$ cat config.mk
export PLATFORM = ihp-sg13g2
export DESIGN_NAME = gemm_seq_ctrl
export DESIGN_NICKNAME = d
export VERILOG_FILES = /design/src/rtl/gemm_pkg.sv /design/src/rtl/gemm_acc.sv /design/src/rtl/gemm_seq_ctrl.sv
export SDC_FILE = /design/constraint.sdc
export NUM_CORES = 1
export LEC_CHECK = 0
export BUFFER_PORTS_ARGS = -buffer_cell sg13g2_buf_2
export CAP_MARGIN = 30
export CORE_MARGIN = 20
export CORE_UTILIZATION = 45
export DETAILED_ROUTE_END_ITERATION = 8
export HOLD_SLACK_MARGIN = 0.15
export PLACE_DENSITY = 0.72
export RECOVER_POWER = 100
export SETUP_SLACK_MARGIN = 0.4
export SLEW_MARGIN = 30
export SYNTH_ARGS = -nofsm -noshare
export SYNTH_HDL_FRONTEND = slang
export SYNTH_SLANG_ARGS = --single-unit
export TNS_END_PERCENT = 5
$ cat constraint.sdc
create_clock -name clk -period 5.35 [get_ports clk]
set_clock_uncertainty 0.15 [all_clocks]
set_input_delay 0.8025 -clock clk [delete_from_list [all_inputs] [get_ports clk]]
set_output_delay 0.8025 -clock clk [all_outputs]
set_load 0.01 [all_outputs]
$ cat src/rtl/gemm_pkg.sv
// Shared definitions for the gemm sequencer: precision modes, FSM states, mode check.
// Latency: n/a (declarations only).
// Backpressure: n/a.
package gemm_pkg;

    localparam logic [2:0] SEL_NONE  = 3'b000;
    localparam logic [2:0] SEL_INT4  = 3'b001;
    localparam logic [2:0] SEL_INT2  = 3'b010;
    localparam logic [2:0] SEL_INT16 = 3'b011;
    localparam logic [2:0] SEL_INT8  = 3'b100;

    typedef enum logic [1:0] {
        ST_IDLE  = 2'd0,
        ST_RUN   = 2'd1,
        ST_DRAIN = 2'd2,
        ST_DONE  = 2'd3
    } gemm_seq_state_t;

    // Only the four datapath precisions are legal; everything else is reported as an error.
    function automatic logic is_legal_mode(input logic [2:0] mode);
        return (mode == SEL_INT4) || (mode == SEL_INT2) ||
               (mode == SEL_INT16) || (mode == SEL_INT8);
    endfunction

endpackage

$ cat src/rtl/gemm_acc.sv
// 64-bit unsigned accumulator with clear, enable, modulo-2^64 wrap and sticky carry-out.
// Latency: addend visible in acc one cycle after en.
// Backpressure: none; adds whenever en is high.
module gemm_acc (
    input  logic        clk,
    input  logic        nrst,
    input  logic        clr,
    input  logic        en,
    input  logic [63:0] din,
    output logic [63:0] acc,
    output logic        ovf
);

    logic [63:0] acc_q, acc_d;
    logic        ovf_q, ovf_d;
    logic        carry;
    logic [63:0] sum;

    // Next accumulator value: clear wins, otherwise add and remember any carry out of bit 63.
    always_comb begin
        acc_d        = acc_q;
        ovf_d        = ovf_q;
        {carry, sum} = {1'b0, acc_q} + {1'b0, din};
        if (clr) begin
            acc_d = '0;
            ovf_d = 1'b0;
        end else if (en) begin
            acc_d = sum;
            ovf_d = ovf_q | carry;
        end
    end

    // Accumulator state with synchronous active-low reset.
    always_ff @(posedge clk) begin
        if (!nrst) begin
            acc_q <= '0;
            ovf_q <= 1'b0;
        end else begin
            acc_q <= acc_d;
            ovf_q <= ovf_d;
        end
    end

    assign acc = acc_q;
    assign ovf = ovf_q;

endmodule

$ cat src/rtl/gemm_seq_ctrl.sv
// Sequencer streaming operand beats through a register stage into the gemm datapath and summing its output.
// Latency: last beat accepted at t -> result valid at t+2; degenerate command -> result next cycle.
// Backpressure: op_ready only in RUN; result held in DONE until res_ready; no new command until then.
module gemm_seq_ctrl
    import gemm_pkg::*;
#(
    parameter int CNT_W = 16
) (
    input  logic             clk,
    input  logic             nrst,
    input  logic             cmd_valid,
    output logic             cmd_ready,
    input  logic [2:0]       cmd_mode,
    input  logic [CNT_W-1:0] cmd_len,
    input  logic             op_valid,
    output logic             op_ready,
    input  logic [63:0]      op_a,
    input  logic [63:0]      op_b,
    output logic [2:0]       gemm_sel,
    output logic [63:0]      gemm_a,
    output logic [63:0]      gemm_b,
    input  logic [63:0]      gemm_in,
    output logic             res_valid,
    input  logic             res_ready,
    output logic [63:0]      res_data,
    output logic             res_err,
    output logic             res_ovf,
    output logic             busy
);

    gemm_seq_state_t  state_q, state_d;
    logic [2:0]       mode_q, mode_d;
    logic [CNT_W-1:0] remaining_q, remaining_d;
    logic             stage_v_q, stage_v_d;
    logic [63:0]      gemm_a_q, gemm_a_d;
    logic [63:0]      gemm_b_q, gemm_b_d;
    logic             err_q, err_d;
    logic             acc_clr;

    // Next-state logic: command intake, operand staging and result hand-off.
    always_comb begin
        state_d     = state_q;
        mode_d      = mode_q;
        remaining_d = remaining_q;
        stage_v_d   = 1'b0;
        gemm_a_d    = gemm_a_q;
        gemm_b_d    = gemm_b_q;
        err_d       = err_q;
        acc_clr     = 1'b0;
        case (state_q)
            ST_IDLE: begin
                if (cmd_valid) begin
                    mode_d  = cmd_mode;
                    err_d   = !is_legal_mode(cmd_mode);
                    acc_clr = 1'b1;
                    if (!is_legal_mode(cmd_mode) || (cmd_len == '0)) begin
                        state_d = ST_DONE;
                    end else begin
                        remaining_d = cmd_len;
                        state_d     = ST_RUN;
                    end
                end
            end
            ST_RUN: begin
                if (op_valid) begin
                    gemm_a_d    = op_a;
                    gemm_b_d    = op_b;
                    stage_v_d   = 1'b1;
                    remaining_d = remaining_q - CNT_W'(1);
                    if (remaining_q == CNT_W'(1)) begin
                        state_d = ST_DRAIN;
                    end
                end
            end
            // The last staged beat accumulates during this cycle.
            ST_DRAIN: state_d = ST_DONE;
            ST_DONE: begin
                if (res_ready) begin
                    state_d = ST_IDLE;
                end
            end
            default: state_d = ST_IDLE;
        endcase
    end

    // Sequencer registers; reset abandons any in-flight command.
    always_ff @(posedge clk) begin
        if (!nrst) begin
            state_q     <= ST_IDLE;
            mode_q      <= SEL_NONE;
            remaining_q <= '0;
            stage_v_q   <= 1'b0;
            gemm_a_q    <= '0;
            gemm_b_q    <= '0;
            err_q       <= 1'b0;
        end else begin
            state_q     <= state_d;
            mode_q      <= mode_d;
            remaining_q <= remaining_d;
            stage_v_q   <= stage_v_d;
            gemm_a_q    <= gemm_a_d;
            gemm_b_q    <= gemm_b_d;
            err_q       <= err_d;
        end
    end

    gemm_acc u_acc (
        .clk  (clk),
        .nrst (nrst),
        .clr  (acc_clr),
        .en   (stage_v_q),
        .din  (gemm_in),
        .acc  (res_data),
        .ovf  (res_ovf)
    );

    // Outputs decode straight from registered state; the selector is zero outside RUN/DRAIN
    // so the datapath contributes nothing while idle or holding a result.
    assign cmd_ready = (state_q == ST_IDLE);
    assign op_ready  = (state_q == ST_RUN);
    assign res_valid = (state_q == ST_DONE);
    assign busy      = (state_q != ST_IDLE);
    assign gemm_sel  = ((state_q == ST_RUN) || (state_q == ST_DRAIN)) ? mode_q : SEL_NONE;
    assign gemm_a    = gemm_a_q;
    assign gemm_b    = gemm_b_q;
    assign res_err   = err_q;

endmodule

==> results.ini <==
[setup_path]
critical_path_class = in2reg
cp.arrival_ns = 4.06
timing.critical_path.slowest_cell_delay_ns = 0.36
worst-r2r-cell-count = 18
timing.critical_path.cells = buf_1 > nor2_1 > a221oi_1 > nor2b_1 > nor3_1 > nor4_1 > o21ai_1 > a221oi_1 > a221oi_1 > nand3b_1 > a221oi_1 > a21o_1 > nand3_1 > a21oi_1 > o21ai_1 > o21ai_1 > mux2_1 > xnor2_1 > nor2_1
cpMaxStageDelayCell = sg13g2_a221oi_1
worst_path_most_repeated_cell = sg13g2_a221oi_1
critical_path.startpoint_type = input pin
crit_path_max_fanout = 4
timing.critical_path.required_ns = 5.38
worstSetupEndpointType = register

[synth]
syn-mean-instance-area_um2 = 14.4
yosys.area_share.simple = 0.253
sequential_to_total_area_share_from_yosys_stat = 0.443
synth_compound_gate_area_share = 0.146
yosys_register_bits = 216
ys.flop_type = sg13g2_dfrbpq_1
combinational_family_with_the_most_area_after_synthesis = simple AND/OR/NAND/NOR gates
share_of_the_synthesized_netlist_area_taken_by_xor_and_xnor_gates = 0.0893
synthMuxAreaShare = 0.00760
yosys.cell_types.count = 34
synth_area_um2 = 23900
yosys_warn_count = 1
postSynthCellCount = 1662

[timing]
slew_viol_final = 0
setup_viol_count_final = 0
max_freq_mhz = 248
period_minus_ws_final_ns = 4.03
timing.max_slew.rel_slack = 0.855
finalCritPeriodShare = 0.753
grt_setup_unrepaired = false
finalHoldViolations = 0
timing.hold.ws_ns = 0.145
fanout_violations = 0
tightest_slew_ns = 0.362
fin_tns_setup_ns = 0
fin_ws_ns = 1.32

[clocking]
insertion_delay_to_the_later_sink_of_the_worst_skew_pair_ns = 0.30
tritoncts = built
clk_path_buf_depth = 3
h-tree-depth = 2
cts_made_buffers = 32
numClockSinks = 216
clock_tree.root_cell = sg13g2_buf_8
clkSlewWorstSetupHoldPaths_ns = 0.03

[layout]
final_nets = 2508
layout.filler_cells = 3037
area.growth.synth_to_final_pct = 25.3
final_layout_size_suffix_gt1_frac = 0.110
utilization = 0.574
n_antenna_cell = 0
finish.instance_area_um2 = 29900

[placement]
place.detailed.hpwl_um = 50900
detailed_place.area_um2 = 28900
dpl_worst_slack_ns = 1.34
port_buffer_count = 416
place.gp.congestion = 0.638

[outcome]
status = finished, final reports clean

[grt]
grt.metal2_usage = 0.252
groute.layer.metal4.usage = 0.00249
grt_pass1_vias = 13300
grt_max_degree = 9
grt-ovfl-total = 0
grtUsagemetal3 = 0.181
global_route.usage.total = 0.107
global_route.peak_usage_layer = Metal2
grt_antenna_before_repair = 0
grt_first_pass_wirelength_um = 91900

[drt]
vias_per_cell = 5.65
metal4WireLength_um = 1870
drtIter0Drc = 701
postRouteWirelength_um = 61500
routed-wl-metal3_um = 29400
drt-pass1-iter-count = 4
vias = 12900
antenna_left = 0
wire_per_inst_um = 26.8
post-route-drc-count = 0
route.layer.metal2.wl_um = 30200

[hold_path]
hold_path_depth = 2
hold_class = reg2reg

[die]
design.core.area_um2 = 52100
start_util = 0.458
die-height_um = 270
taps = 0
die-width_um = 270
ios = 417
die_area_um2 = 73100
num_rows = 60

[power_and_ir_drop]
power_leakage_nw = 1510
cellPowerDensity_nw_per_um2 = 137
max-vdd-ir-drop_mv = 4.54

[run]
drv_cap = 0

-- metal layers --
| metal | share of wire | up-vias |
|---|---|---|
| Metal1 | - | 6779 |
| Metal2 | 0.49 | 5868 |
| Metal3 | 0.48 | 287 |
| Metal4 | 0.030 | 0 |
| Metal5 | 0 | - |
-- worst paths after layout --
| kind | from | slack, ns | endpoint |
|---|---|---|---|
| hold reg to reg | gemm_a[35] | 0.14 | gemm_a[35] |
| hold / removal | gemm_a[35] | 0.14 | gemm_a[35] |
| setup / recovery | gemm_in[1] | 1.32 | u_acc.acc[63] |
| setup reg to reg | u_acc.acc[1] | 1.68 | u_acc.acc[63] |
-- cells by family after synthesis --
logic type | Yosys count
mux | 10
xor+xnor | 147
buf+inv | 202
simple gates | 732
other cells | 1
compound gates | 354
flops | 216
-- report_power, final --
part / internal, mW / switching (mW) / total, mW
Clock: 0.825 / 0.470 / 1.30
Combinational: 0.182 / 0.289 / 0.471
Sequential: 2.29 / 0.0387 / 2.33
-- synth_stat cells (2+ instances only) --
master,count,area (µm²)
sg13g2_and2_1,33,299
sg13g2_nand4_1,6,65.3
sg13g2_buf_4,3,43.5
sg13g2_nor3_1,30,272
sg13g2_dfrbpq_1,216,10600
sg13g2_nor4_1,14,152
sg13g2_xor2_1,65,943
sg13g2_inv_1,46,250
sg13g2_xnor2_1,82,1190
sg13g2_nor4_2,3,65.3
sg13g2_or2_1,23,209
sg13g2_a22oi_1,32,347
sg13g2_nand3_1,159,1440
sg13g2_nand2_1,235,1710
sg13g2_or3_1,3,38.1
sg13g2_buf_1,142,1030
sg13g2_a221oi_1,21,305
sg13g2_o21ai_1,100,907
sg13g2_nand2b_1,15,136
sg13g2_a21oi_1,175,1590
sg13g2_nand3b_1,12,152
sg13g2_a21oi_2,7,102
sg13g2_mux2_1,10,181
sg13g2_nor2b_2,2,25.4
sg13g2_nor2_2,2,21.8
sg13g2_nor2b_1,13,118
sg13g2_nor2_1,178,1290
sg13g2_and4_1,2,29.0
sg13g2_buf_2,10,90.7
sg13g2_a21o_1,19,241
-- metrics by stage --
stage,power (mW),instances
floorplan,2.63,1877
global placement,2.81,2250
detailed placement,2.82,2250
CTS,4.12,2291
global route,4.22,2291
finish,4.10,2291
-- state kept, by name, indices dropped and copies added (netlist names) --
| register | cells |
|---|---|
| mode_q | 3 |
| state_q | 2 |
| gemm_a | 64 |
| remaining_q | 16 |
| res_err | 1 |
| u_acc.ovf | 1 |
| u_acc.acc | 64 |
| stage_v_q | 1 |
| gemm_b | 64 |
-- critical path, delay by kind of cell --
kind / cells / cell delay (ns)
and+or+nand+nor: 7 / 1.04
muxes: 1 / 0.21
xor gates and xnor gates: 1 / 0.09
buffers and inverters: 1 / 0.08
AOI/OAI and AO/OA: 9 / 1.82
-- what timing repair did --
action / CTS / global route
setup buffers: 0 / 0
endpoints found under the hold margin: 8 / 0
resized for setup: 0 / 0
hold buffers: 8 / 0
-- area by class of cell --
cell class | count | area, µm² | area share
Multi-Input combinational cell | 1243 | 11800 | 0.394
Sequential cell | 216 | 10600 | 0.353
Timing Repair Buffer | 537 | 4350 | 0.145
Tie cell | 216 | 1570 | 0.0524
Clock buffer | 33 | 1390 | 0.0464
Inverter | 46 | 250 | 0.00836
-- cells in the final DEF, fill, tap and decap left out, types with 17 or more instances in the layout --
cell type and instances:
sg13g2_a221oi_1 21, sg13g2_tiehi 216, sg13g2_a21oi_1 178, sg13g2_buf_1 318, sg13g2_o21ai_1 100, sg13g2_a22oi_1 32
sg13g2_a21o_1 19, sg13g2_buf_2 211, sg13g2_xnor2_1 82, sg13g2_xor2_1 65, sg13g2_and2_1 33, sg13g2_buf_16 28
sg13g2_nor2_1 179, sg13g2_nor3_1 30, sg13g2_dfrbpq_1 216, sg13g2_nand3_1 159, sg13g2_nand2_1 235, sg13g2_or2_1 23
sg13g2_inv_1 46, sg13g2_nor4_1 17
Note: power is estimated with default switching activity, not from simulation.
